### config.mk
export PLATFORM = ihp-sg13g2
export DESIGN_NAME = mux_scan_ctrl_flat
export DESIGN_NICKNAME = d
export VERILOG_FILES = /design/src/rtl/mux_scan_ctrl_if.sv /design/src/rtl/mux_scan_ctrl.sv /design/src/flat_wrapper.sv
export SDC_FILE = /design/constraint.sdc
export NUM_CORES = 1
export LEC_CHECK = 0
export BUFFER_PORTS_ARGS = -buffer_cell sg13g2_buf_2
export CORE_MARGIN = 25
export CORE_UTILIZATION = 50
export CTS_CLUSTER_SIZE = 4
export DETAILED_ROUTE_END_ITERATION = 10
export PLACE_DENSITY = 0.86
export SLEW_MARGIN = 10
export SYNTH_ARGS = -nofsm -noshare
export SYNTH_HDL_FRONTEND = slang
export SYNTH_SLANG_ARGS = --single-unit
### constraint.sdc
create_clock -name clk -period 1.4 [get_ports clk]
set_clock_uncertainty 0.2 [all_clocks]
set_input_delay 0.14 -clock clk [delete_from_list [all_inputs] [get_ports clk]]
set_output_delay 0.14 -clock clk [all_outputs]
set_load 0.01 [all_outputs]
### src/rtl/mux_scan_ctrl_if.sv
// Bus between the scan sequencer and its neighbours: mux select/sample,
// frame output handshake, scan control and overrun status.
interface mux_scan_ctrl_if;
    localparam int unsigned SEL_W   = 3;
    localparam int unsigned FRAME_W = 8;

    logic               start;
    logic               cont;
    logic               y_in;
    logic [SEL_W-1:0]   sel;
    logic [FRAME_W-1:0] frame;
    logic               frame_valid;
    logic               frame_ready;
    logic               busy;
    logic               overrun;
    logic               clr_ovr;

    // Environment side: drives control, mux sample and downstream ready
    modport master (
        output start, cont, y_in, frame_ready, clr_ovr,
        input  sel, frame, frame_valid, busy, overrun
    );

    // Sequencer side
    modport slave (
        input  start, cont, y_in, frame_ready, clr_ovr,
        output sel, frame, frame_valid, busy, overrun
    );
endinterface

### src/rtl/mux_scan_ctrl.sv
// Scan sequencer for an 8:1 mux: steps the select, waits SETTLE_CYC extra
// cycles per channel, samples y_in, and presents the packed byte on a
// valid/ready output with single-shot/continuous modes and sticky overrun.
module mux_scan_ctrl #(
    parameter int unsigned SETTLE_CYC = 1
) (
    input  logic            clk,
    input  logic            rst_n,
    mux_scan_ctrl_if.slave  bus
);
    localparam int unsigned SEL_W   = 3;
    localparam int unsigned CNT_W   = 4;
    localparam int unsigned FRAME_W = 8;

    localparam logic [CNT_W-1:0] CNT_LD   = CNT_W'(SETTLE_CYC);
    localparam logic [SEL_W-1:0] SEL_LAST = SEL_W'(7);

    typedef enum logic [1:0] {
        ST_IDLE,
        ST_SETTLE,
        ST_COMMIT,
        ST_HOLD
    } state_t;

    state_t               r_state;
    state_t               w_state;
    logic [SEL_W-1:0]     r_sel,   w_sel;
    logic [CNT_W-1:0]     r_cnt,   w_cnt;
    logic [FRAME_W-1:0]   r_shift, w_shift;
    logic [FRAME_W-1:0]   r_frame, w_frame;
    logic                 r_fv,    w_fv;
    logic                 r_busy,  w_busy;
    logic                 r_ovr,   w_ovr;
    logic                 w_out_free;

    // Output register can take a new byte if empty or being drained this cycle
    assign w_out_free = ~r_fv | bus.frame_ready;

    // State register
    always_ff @(posedge clk) begin
        if (!rst_n) r_state <= ST_IDLE;
        else        r_state <= w_state;
    end

    // Next-state and next-register values
    always_comb begin
        w_state = r_state;
        w_sel   = r_sel;
        w_cnt   = r_cnt;
        w_shift = r_shift;
        w_frame = r_frame;
        w_fv    = r_fv & ~bus.frame_ready;
        w_ovr   = r_ovr & ~bus.clr_ovr;

        case (r_state)
            ST_IDLE: begin
                if (bus.start) begin
                    w_state = ST_SETTLE;
                    w_sel   = '0;
                    w_cnt   = CNT_LD;
                end
            end
            ST_SETTLE: begin
                if (r_cnt != '0) begin
                    w_cnt = r_cnt - CNT_W'(1);
                end else begin
                    w_shift[r_sel] = bus.y_in;
                    if (r_sel != SEL_LAST) begin
                        w_sel = r_sel + SEL_W'(1);
                        w_cnt = CNT_LD;
                    end else begin
                        w_state = ST_COMMIT;
                    end
                end
            end
            ST_COMMIT: begin
                w_sel = '0;
                if (w_out_free) begin
                    w_frame = r_shift;
                    w_fv    = 1'b1;
                    if (bus.cont) begin
                        w_state = ST_SETTLE;
                        w_cnt   = CNT_LD;
                    end else begin
                        w_state = ST_IDLE;
                    end
                end else if (!bus.cont) begin
                    w_state = ST_HOLD;
                end else begin
                    // Continuous mode with a full output: drop the byte, flag it
                    w_ovr   = 1'b1;
                    w_state = ST_SETTLE;
                    w_cnt   = CNT_LD;
                end
            end
            ST_HOLD: begin
                if (bus.frame_ready) begin
                    w_frame = r_shift;
                    w_fv    = 1'b1;
                    w_state = ST_IDLE;
                end
            end
            default: begin
                w_state = ST_IDLE;
            end
        endcase

        w_busy = (w_state != ST_IDLE);
    end

    // Datapath and output registers
    always_ff @(posedge clk) begin
        if (!rst_n) begin
            r_sel   <= '0;
            r_cnt   <= '0;
            r_shift <= '0;
            r_frame <= '0;
            r_fv    <= 1'b0;
            r_busy  <= 1'b0;
            r_ovr   <= 1'b0;
        end else begin
            r_sel   <= w_sel;
            r_cnt   <= w_cnt;
            r_shift <= w_shift;
            r_frame <= w_frame;
            r_fv    <= w_fv;
            r_busy  <= w_busy;
            r_ovr   <= w_ovr;
        end
    end

    assign bus.sel         = r_sel;
    assign bus.frame       = r_frame;
    assign bus.frame_valid = r_fv;
    assign bus.busy        = r_busy;
    assign bus.overrun     = r_ovr;
endmodule
### src/flat_wrapper.sv
// flat-port wrapper written by rule: the top's interface ports become plain ports
module mux_scan_ctrl_flat 
#(
    parameter int unsigned SETTLE_CYC = 1
)
  (clk, rst_n, bus_start, bus_cont, bus_y_in, bus_frame_ready, bus_clr_ovr, bus_sel, bus_frame, bus_frame_valid, bus_busy, bus_overrun);
  mux_scan_ctrl_if bus_i ();
  input  logic clk;
  input  logic rst_n;
  input wire logic [$bits(bus_i.start)-1:0] bus_start;
  input wire logic [$bits(bus_i.cont)-1:0] bus_cont;
  input wire logic [$bits(bus_i.y_in)-1:0] bus_y_in;
  input wire logic [$bits(bus_i.frame_ready)-1:0] bus_frame_ready;
  input wire logic [$bits(bus_i.clr_ovr)-1:0] bus_clr_ovr;
  output wire logic [$bits(bus_i.sel)-1:0] bus_sel;
  output wire logic [$bits(bus_i.frame)-1:0] bus_frame;
  output wire logic [$bits(bus_i.frame_valid)-1:0] bus_frame_valid;
  output wire logic [$bits(bus_i.busy)-1:0] bus_busy;
  output wire logic [$bits(bus_i.overrun)-1:0] bus_overrun;
  assign bus_i.start = bus_start;
  assign bus_i.cont = bus_cont;
  assign bus_i.y_in = bus_y_in;
  assign bus_i.frame_ready = bus_frame_ready;
  assign bus_i.clr_ovr = bus_clr_ovr;
  assign bus_sel = bus_i.sel;
  assign bus_frame = bus_i.frame;
  assign bus_frame_valid = bus_i.frame_valid;
  assign bus_busy = bus_i.busy;
  assign bus_overrun = bus_i.overrun;
  mux_scan_ctrl #(.SETTLE_CYC(SETTLE_CYC)) u_core (.clk(clk), .rst_n(rst_n), .bus(bus_i));
endmodule
# Word level (Yosys, flattened, before mapping)
# Cells that the tools add are included.
# W data, S select, Z words.
[classes]
n_addsub = 2
n_lt_le_gt_ge = 2
n_eq_ne = 11
n_mux = 29
bitwise = 7
n_reduce_logical = 10
[op_table]
columns = ["op", "n"]
rows = [
  ["$mux W4", 4],
  ["$mux W8", 2],
  ["$pmux W8 S2", 1],
  ["$mux W2", 6],
  ["$pmux W4 S3", 1],
  ["$mux W3", 3],
  ["$pmux W3 S3", 1],
  ["$bwmux W8", 1],
  ["$ne A2 B2 Y1 const B", 4],
  ["$pmux W2 S4", 1],
  ["$reduce_and A4 Y1", 2],
  ["$mux W1", 7],
  ["$eq A2 B2 Y1 const B", 2],
  ["$lt A3 B4 Y1 const B", 1],
  ["$ne A2 B1 Y1 const B", 2],
  ["$not A1 Y1", 4],
  ["$reduce_bool A2 Y1", 2],
  ["$reduce_bool A4 Y1", 1],
  ["$sub A4 B1 Y4 const B", 1],
  ["$add A3 B1 Y3 const B", 1],
  ["$demux W1 S3", 1],
  ["$ge A3 B1 Y1 const B", 1],
  ["$ne A3 B1 Y1 const B", 1],
  ["$ne A3 B3 Y1 const B", 1],
  ["other kinds (9)", 10],
]
[totals]
regBits = 28
inputBits = 7
out_inout_bits = 14
elab_cells = 69

# Longest topological paths before layout
# Gate-level depths: netlist of run 1.
[logic_depth]
depth_word = 5
depth_mapped = 5
ltp_nobuf = 4

# Worst setup path after synthesis of run 1
# OpenSTA, ideal clock, no wires.
[synth_path]
path_type = "reg-to-reg"
from = "register u_core.r_cnt[0]"
to = "register u_core.r_shift[0]"
setup_ns = 0.122
arrival_ns = 0.944
required_time_ns = 1.078
path_slack_ns = 0.134
path_stages_with_launch = 5
n_path_buf = 0
period_less_slack_ns = 1.266
cell_sequence = "dfrbpq_1 nor4_2 nand3b_1 nor3_1 mux2_1"
[synth_via]
elab_chain_cells = 3
[synth_rtl]
columns = ["item", "line", "source"]
rows = [
  ["from (decl)", "mux_scan_ctrl.sv:28", "logic [CNT_W-1:0] r_cnt, w_cnt;"],
  ["from (signal assigned)", "mux_scan_ctrl.sv:123", "r_cnt <= w_cnt;"],
  ["$reduce_bool A4 Y1", "mux_scan_ctrl.sv:64", "if (r_cnt != '0) begin"],
  ["$not A1 Y1 (no source line)", "-", ""],
  ["$reduce_and A2 Y1 (no source line)", "-", ""],
  ["to (signal assigned)", "mux_scan_ctrl.sv:124", "r_shift <= w_shift;"],
  ["to (decl)", "mux_scan_ctrl.sv:29", "logic [FRAME_W-1:0] r_shift, w_shift;"],
]
# Every way passes these cells.
# A chain may end at the register's enable or synchronous reset.

# Worst setup path in the final report of run 1
[layout_path]
from = "register u_core.r_state[1]"
to = "register u_core.r_cnt[3]"
[layout_via]
elab_chain_cells = 3
elab_cells_between_ends = 9
classes_between = "eq/ne (5); mux (1); reduce/logical (3)"
[layout_rtl]
columns = ["item", "line", "source"]
rows = [
  ["from (decl)", "mux_scan_ctrl.sv:25", "state_t r_state;"],
  ["from (signal assigned)", "mux_scan_ctrl.sv:42", "else r_state <= w_state;"],
  ["$eq A2 B1 Y1 (tied with other cells)", "mux_scan_ctrl.sv:55", "case (r_state)"],
  ["$ne A3 B1 Y1 (no source line) (tied with other cells)", "-", ""],
  ["$reduce_and A4 Y1 (no source line)", "-", ""],
]
# Parallel ways exist; a longest one is shown, timed or not.

==> flow_summary.ini, run 1 <==
[placement]
dp_hpwl_mm = 3.67
placed_cell_area_um2 = 2980
portBuffers = 20
gp_congestion = 0.457
dp_cells = 200

[sta]
rsz0062_at_grt = false
relSlewSlack = 0.914
setup_tns_ns = 0
drv_slew = 0
fmax_mhz = 756
period_needed_ns = 1.32
drv_fanout = 0
hold_viol = 0
setup_viol_count_final = 0
min_period_over_period = 0.945
max_slew.worst_pin.slew_ns = 0.216

[layout]
drive_gt1_frac = 0.148
fin_nets = 219
syn_to_final_growth_pct = 22.0
final_area_um2 = 3130
finalNonFillerCells = 210
fillers = 240
post-route-util = 0.648
n_antenna_cell = 0

[global_routing]
antenna_found_initial = 0
grt_pass1_vias = 1178
grt_max_degree = 9
metal4_usage = 0
grt_use_metal2 = 0.135
grt_usage = 0.0463
grt_pass1_wl_mm = 7.47
top_usage_layer = Metal2
grt_overflow = 0
grt_use_metal3 = 0.0598

[synth]
synth_most_common_cell = dfrbpq_1
avgSynthCellArea_um2 = 17.3
yosysTopAreaCell = dfrbpq_1
synth_ff_type = dfrbpq_1
synth_top_area_frac = 0.534
synthCells = 148
yosysWarnings = 1
syn_area_um2 = 2570
synthTopCellsByArea = dfrbpq_1 (53%), mux2_1 (9.2%), and2_1 (6.0%)
synth_seq_cells = 28
synth_cell_types = 25
synth_common_cells = dfrbpq_1 (28), and2_1 (17), mux2_1 (13)
yosysSeqAreaShare = 0.534

[drt]
dr.pass1.iters = 4
drc_errors = 0
dr_wl_metal4_um = 106
avgRoutedWirePerCell_um = 21.9
drt_iter0_drc = 96
wirelength_metal2_mm = 2.74
num_vias = 1166
detail-route-antenna-nets = 0
finalWirelength_mm = 4.60
route.metal3.wl_mm = 1.75
via_per_inst = 5.55

[worst_setup_path]
cpMaxStageDelayCell = dfrbpq_1
required_ns = 1.28
cp_common_cell = buf_1
critPathKind = flop to flop
start_kind = flop
max_stage_delay_ns = 0.23
r2r_slack_ns = 0.08
crit_chain = buf_1 -> nor2b_1 -> a22oi_1 -> buf_1 -> nor3_1 -> nor2_1
reg2reg_depth = 6
reg2reg_to = u_core.r_cnt[3]$_SDFFE_PN0P_
arrival_ns = 1.21
crit_start = u_core.r_state[1]$_SDFF_PN0_
critPathBufInv = 2
end_kind = flop
r2r-start = u_core.r_state[1]$_SDFF_PN0_
crit_family = simple AND/OR/NAND/NOR gates
crit_fanout = 7

[pwr]
power_density_nw_per_um2 = 487
power.leakage_uw = 0.124
power_uw = 1520
ir_worst_vdd_uv = 5690

[floorplanning]
core_um2 = 4830
die-area_um2 = 14800
fp.dieH_um = 122
rows = 18
die_w_um = 122
num_tap_cells = 0
initial_utilization = 0.531
io_pins = 21

[clock_tree]
cts_sinks = 28
insertion_delay_ns = 0.20
clock-root-buffer = buf_4
path_clk_slew_ns = 0.05
cts_buffer_depth = 2
cts_buffers = 5
cts_tree = built
htree_levels = 2

[run]
maxCapViolCount = 0

[min_path]
min_delay_path_depth = 4
whs_endpoint = u_core.bus.overrun$_SDFF_PN0_
hp-class = input pin to flop
min-delay-start = bus_clr_ovr

[run_status]
status = finished, final reports clean
## worst max-delay path by stage
stage	to	depth (start not counted)
6_report	u_core.r_cnt[3]$_SDFFE_PN0P_	6
5_1_grt	u_core.r_cnt[1]$_SDFFE_PN0P_	5
4_1_cts	u_core.bus.busy$_SDFF_PN0_	4
3_5_place_dp	u_core.r_shift[7]$_SDFFE_PN0P_	4
3_3_place_gp	u_core.r_shift[7]$_SDFFE_PN0P_	4
2_1_floorplan	u_core.r_shift[0]$_SDFFE_PN0P_	4
## logic make-up after synthesis
family / Yosys count / share of synthesized area
compound gates: 25 / 0.0961
buf+inv: 11 / 0.0276
flops: 28 / 0.534
mux: 13 / 0.0919
other cells: 1 / 0.00283
simple gates: 70 / 0.247
## power breakdown
group	internal (µW)	total [µW]	switching [µW]
clock network	132	293	161
registers	1100	1110	12.6
logic	52.9	121	67.8
total	1280	1520	241
## registers in the layout, summed over array words and instances, names as in the netlist
register                flops
u_core.bus.sel              3
u_core.bus.busy             1
u_core.r_state              2
u_core.bus.frame_valid      1
u_core.r_shift              8
u_core.bus.overrun          1
u_core.bus.frame            8
u_core.r_cnt                4
## stage by stage
stage               hold WS, ns  setup WS (ns)
floorplan                0.0457          0.134
global placement         0.0779          0.129
detailed placement       0.0951         0.0654
CTS                      0.0112         0.0529
global route             0.0359         0.0129
finish                   0.0162         0.0769
## area by class of cell
cell class,count,area (µm²),share of cell area
clock buffers,5,72.6,0.0232
multi-input cells,108,1120,0.359
tie cells,28,203,0.0649
inverters,6,32.7,0.0104
flip-flops and latches,28,1370,0.438
repair buffers,35,327,0.104
## worst register-to-register path: cells and delay by family, from the launching register on
family	cells	stage delay [ns]
AO/OA/AOI/OAI	1	0.19
flip-flops	1	0.23
buffers and inverters	2	0.27
AND/OR/NAND/NOR	3	0.33
## routing by layer
layer,part of all wire,vias up
Metal1,-,630
Metal4,0.023,0
Metal2,0.60,505
Metal3,0.38,31
Metal5,0,-
## repair_timing
action,in CTS,in global routing
gates resized for setup,0,1
hold buffers,3,0
setup endpoints to repair,0,7
endpoints found under the hold margin,5,0
setup buffers,0,2
## cell usage in the layout (no fill, tap or decap), types with 4 or more instances in the layout
cell / instances
inv_1: 6
nor2_1: 11
nand2_1: 11
a21oi_1: 9
buf_2: 21
nor3_1: 4
nand2b_1: 8
buf_1: 10
and2_1: 17
tiehi: 28
buf_4: 6
mux2_1: 13
o21ai_1: 11
dfrbpq_1: 28
(Power assumes the default switching activity.)
==> run 2: changes to the inputs <==
--- a/config.mk
+++ b/config.mk
@@ -10,8 +10,10 @@
 export CORE_UTILIZATION = 50
 export CTS_CLUSTER_SIZE = 4
 export DETAILED_ROUTE_END_ITERATION = 10
+export HOLD_SLACK_MARGIN = 0.05
 export PLACE_DENSITY = 0.86
 export SLEW_MARGIN = 10
 export SYNTH_ARGS = -nofsm -noshare
 export SYNTH_HDL_FRONTEND = slang
 export SYNTH_SLANG_ARGS = --single-unit
+export TNS_END_PERCENT = 1
==> run 2 against run 1 <==
Effect of this change:
- flip-flop and latch count is the same
- core utilization is 0.56 points higher
- global-route usage is essentially flat
- fmax increased by 0.65%
- clock-buffer cell count is the same
- die area is the same
- critical path type unchanged
- largest cell class unchanged
- highest routed layer is now Metal5
==> flow_summary.ini, run 2 (same netlist as run 1, synthesis figures left out) <==
[global_routing]
grt_max_degree = 9
grt_overflow = 0
grt_pass1_wl_mm = 7.50
antenna_found_initial = 0
grt_pass1_vias = 1207
grt_usage = 0.0461

[layout]
final_area_um2 = 3160
fin_nets = 220
syn_to_final_growth_pct = 23.0
n_antenna_cell = 0
drive_gt1_frac = 0.142
final_cell_mix = dfrbpq_1 (28), tiehi (28), buf_2 (21), and2_1 (17), mux2_1 (13)

[clock_tree]
cts_sinks = 28
cts_setup_buffers = 0
clock-root-buffer = buf_4
cts_buffer_depth = 2
cts_buffers = 5
htree_levels = 2
path_clk_slew_ns = 0.05
insertion_delay_ns = 0.20
cts_tree = built

[sta]
hold_viol = 0
setup_viol_count_final = 0
relSlewSlack = 0.912
period_needed_ns = 1.31
whs_ns = 0.104
drv_fanout = 0
max_slew.worst_pin.slew_ns = 0.222
rsz0062_at_grt = true
fmax_mhz = 761
min_period_over_period = 0.939
drv_slew = 0

[floorplanning]
fp.dieH_um = 122
rows = 18
num_tap_cells = 0
initial_utilization = 0.531
die_w_um = 122
io_pins = 21
core_um2 = 4830
die-area_um2 = 14800

[worst_setup_path]
start_kind = flop
reg2reg_depth = 5
r2r-start = u_core.r_state[1]$_SDFF_PN0_
crit_fanout = 7
r2r_slack_ns = 0.09
arrival_ns = 1.19
max_stage_delay_ns = 0.23
cpMaxStageDelayCell = dfrbpq_1
required_ns = 1.28
end_kind = flop
reg2reg_to = u_core.r_cnt[2]$_SDFFE_PN0P_
crit_start = u_core.r_state[1]$_SDFF_PN0_
critPathCapture = u_core.r_cnt[2]$_SDFFE_PN0P_
crit_chain = buf_1 -> nor2b_1 -> a22oi_1 -> a221oi_1 -> o21ai_1
critPathKind = flop to flop

[drt]
detail-route-antenna-nets = 0
via_per_inst = 5.52
route.metal3.wl_mm = 1.76
num_vias = 1164
finalWirelength_mm = 4.51
avgRoutedWirePerCell_um = 21.4
drc_errors = 0
dr.pass1.iters = 4
drt_iter0_drc = 101
wirelength_metal2_mm = 2.67
dr_wl_metal4_um = 70

[pwr]
ir_worst_vdd_uv = 7670
power_density_nw_per_um2 = 483
power_uw = 1530
power.leakage_uw = 0.123

[min_path]
hp-class = flop to flop

[placement]
placed_cell_area_um2 = 2980
gp_congestion = 0.457
dp_hpwl_mm = 3.67
portBuffers = 20

[run]
maxCapViolCount = 0

[run_status]
status = finished, final reports clean
[run 2: cell type report]
type                            instances  area (µm²)
Timing Repair Buffer                   36         354
Inverter                                6        32.7
Tie cell                               28         203
Clock buffer                            5        72.6
Sequential cell                        28        1370
Multi-Input combinational cell        108        1120
Fill cell                             234        1670
[run 2: what timing repair did]
item,4_1_cts,5_1_grt
resized for setup,0,1
hold endpoints to repair,9,0
hold buffers,6,0
endpoints found under the setup margin,0,7
[run 2: routing by layer]
| layer | up-vias | GRT usage | share of wire |
|---|---|---|---|
| Metal4 | 2 | 0 | 0.016 |
| Metal3 | 29 | 0.0615 | 0.39 |
| Metal5 | - | 0 | 0.0024 |
| Metal1 | 633 | - | - |
| Metal2 | 500 | 0.131 | 0.59 |
[run 2: how the worst min path moves through the flow]
stage | startpoint | end | slack [ns] | cells after the start
after floorplan | bus_y_in | u_core.r_shift[7]$_SDFFE_PN0P_ | 0.05 | 2
after global placement | u_core.r_shift[3]$_SDFFE_PN0P_ | u_core.r_shift[3]$_SDFFE_PN0P_ | 0.08 | 2
after detailed placement | u_core.r_shift[3]$_SDFFE_PN0P_ | u_core.r_shift[3]$_SDFFE_PN0P_ | 0.1 | 2
after CTS | u_core.r_shift[3]$_SDFFE_PN0P_ | u_core.r_shift[3]$_SDFFE_PN0P_ | 0.11 | 2
after global routing | u_core.r_shift[3]$_SDFFE_PN0P_ | u_core.r_shift[3]$_SDFFE_PN0P_ | 0.13 | 2
final | u_core.r_shift[3]$_SDFFE_PN0P_ | u_core.r_shift[3]$_SDFFE_PN0P_ | 0.10 | 2
[run 2: per-stage QoR]
step                      utilization  setup TNS, ns  std cells  setup slack [ns]
after floorplan                     -              0        175             0.134
final                           0.654              0        211            0.0854
after detailed placement        0.617              0        200            0.0654
after global placement          0.617              0        200             0.129
after global routing            0.654        -0.0140        211           -0.0117
after CTS                       0.652              0        211            0.0529
[run 2: where the power goes]
part / switching (µW) / internal (µW)
logic: 67.2 / 53.7
registers: 12.6 / 1100
clock network: 161 / 132
[run 2: worst max-delay path: cells and delay by family (launching register included)]
family	cells	cell delay, ns
buf+inv	1	0.16
simple gates	1	0.18
compound gates	3	0.44
flops	1	0.23
==> run 3: changes to the inputs <==
--- a/config.mk
+++ b/config.mk
@@ -11,7 +11,9 @@
 export CTS_CLUSTER_SIZE = 4
 export DETAILED_ROUTE_END_ITERATION = 10
 export HOLD_SLACK_MARGIN = 0.05
-export PLACE_DENSITY = 0.86
+export PLACE_DENSITY = 0.73
+export RECOVER_POWER = 50
+export SKIP_LAST_GASP = 1
 export SLEW_MARGIN = 10
 export SYNTH_ARGS = -nofsm -noshare
 export SYNTH_HDL_FRONTEND = slang
==> run 3 against run 2 <==
Effect of this change:
- core utilization fell by 0.79 points
- clock power fell by 3%
- critical path type is now input pin to flop
- first-iteration DRC count fell by 27%
- sequential power barely moved
- sequential share of layout area rose by 0.53 points
- cell count did not move
- register-to-register slack barely moved
- non-clock buffer count did not move
- hold slack got worse by 0.048 ns
- die area did not move
- routed wire length fell by 1.7%
- setup slack got worse by 0.049 ns
==> flow_summary.ini, run 3 (same netlist as run 1, synthesis figures left out) <==
[worst_setup_path]
arrival_ns = 1.25
max_stage_delay_ns = 0.36
required_ns = 1.28
crit_chain = dlygate4sd3_1 -> buf_1 -> o21ai_1 -> buf_1 -> mux2_1 -> and2_1
end_kind = flop
critPathBufInv = 3
start_kind = input pin
crit_fanout = 8
crit_family = buffers and inverters
critPathKind = input pin to flop
cpMaxStageDelayCell = dlygate4sd3_1
cp_common_cell = buf_1

[placement]
portBuffers = 20
dp_hpwl_mm = 3.44
gp_congestion = 0.459
dp_cells = 201

[drt]
drt_iter0_drc = 74
via_per_inst = 5.66
avgRoutedWirePerCell_um = 21.0
wirelength_metal2_mm = 2.49
finalWirelength_mm = 4.44
dr_wl_metal4_um = 183
drc_errors = 0
route.metal3.wl_mm = 1.76
detail-route-antenna-nets = 0
dr.pass1.iters = 4
num_vias = 1194

[global_routing]
antenna_found_initial = 0
grt_overflow = 0
grt_usage = 0.0444
grt_pass1_vias = 1224
grt_pass1_wl_mm = 7.35
grt_max_degree = 9

[floorplanning]
die-area_um2 = 14800
core_um2 = 4830
rows = 18
num_tap_cells = 0
die_w_um = 122
fp.dieH_um = 122
io_pins = 21
initial_utilization = 0.531

[clock_tree]
cts_sinks = 28
insertion_delay_ns = 0.19
clock-root-buffer = buf_4
cts_buffers = 5
cts_setup_buffers = 0
cts_buffer_depth = 2
htree_levels = 2
path_clk_slew_ns = 0.05
cts_tree = built

[run_status]
status = finished, final reports clean

[layout]
finalNonFillerCells = 211
n_antenna_cell = 0
final_cell_mix = dfrbpq_1 (28), tiehi (28), buf_1 (26), and2_1 (17), mux2_1 (13)
syn_to_final_growth_pct = 21.6
drive_gt1_frac = 0.0664
fillers = 247
fin_nets = 220

[sta]
period_needed_ns = 1.36
fmax_mhz = 733
max_slew.worst_pin.slew_ns = 0.245
drv_fanout = 0
hold_viol = 0
whs_ns = 0.0558
setup_viol_count_final = 0
drv_slew = 0
rsz0062_at_grt = true
relSlewSlack = 0.902
min_period_over_period = 0.974

[pwr]
power.leakage_uw = 0.123
power_density_nw_per_um2 = 485
ir_worst_vdd_uv = 2470

[run]
maxCapViolCount = 0

[min_path]
hp-class = input pin to flop
==> run 3: changes by cell type in the layout (fill, tap and decap cells not counted) <==
cell,delta
dlygate4sd3_1,-1
buf_1,+17
buf_2,-16
==> run 3: power breakdown <==
group	switching, µW	internal (µW)	total (µW)
Combinational	67.3	51.4	119
Sequential	10.7	1100	1110
Clock	153	132	285
==> run 3: metrics by stage <==
step | utilization | TNS, ns | power [µW] | setup WS [ns] | area, µm²
2_1_floorplan | - | 0 | 1200 | 0.134 | 2760
3_3_place_gp | 0.618 | 0 | 1230 | 0.0992 | 2990
3_5_place_dp | 0.618 | 0 | 1230 | 0.0745 | 2990
4_1_cts | 0.650 | 0 | 1530 | 0.0596 | 3140
5_1_grt | 0.646 | -0.0511 | 1570 | -0.0204 | 3120
6_report | 0.646 | 0 | 1510 | 0.0362 | 3120
==> run 3: worst reg2reg max path, stage by stage, from the launching register on <==
cell      delay [ns]
dfrbpq_1        0.25
buf_1           0.15
nor2b_1         0.17
a22oi_1         0.19
nor4_1          0.14
nand2b_1        0.10
==> run 3: cell type report <==
class,count,area (µm²),area share
clock buffers,5,72.6,0.0233
flip-flops and latches,28,1370,0.440
tie cells,28,203,0.0651
inverters,6,32.7,0.0105
repair buffers,36,316,0.101
multi-input cells,108,1120,0.360
==> run 3: worst paths after layout <==
path,start,to,slack [ns],cells past startpoint
worst max register to register,u_core.r_state[1]$_SDFF_PN0_,u_core.r_cnt[0]$_SDFFE_PN0P_,0.09,5
worst min register to register,u_core.r_shift[3]$_SDFFE_PN0P_,u_core.r_shift[3]$_SDFFE_PN0P_,0.10,2
worst min-delay path,rst_n,u_core.r_shift[2]$_SDFFE_PN0P_,0.06,3
worst max-delay path,bus_frame_ready,u_core.bus.frame[1]$_SDFFE_PN0P_,0.04,6
==> run 3: layer usage <==
metal	up-vias	share of wire	global-route usage
Metal1	630	-	-
Metal2	520	0.56	0.123
Metal3	42	0.40	0.0623
Metal4	2	0.041	0
Metal5	-	0.0027	0
==> run 3: repair_timing <==
item / 4_1_cts / 5_1_grt
setup endpoints to repair: 0 / 7
gates resized for setup: 0 / 1
hold buffers: 5 / 0
hold endpoints to repair: 6 / 0
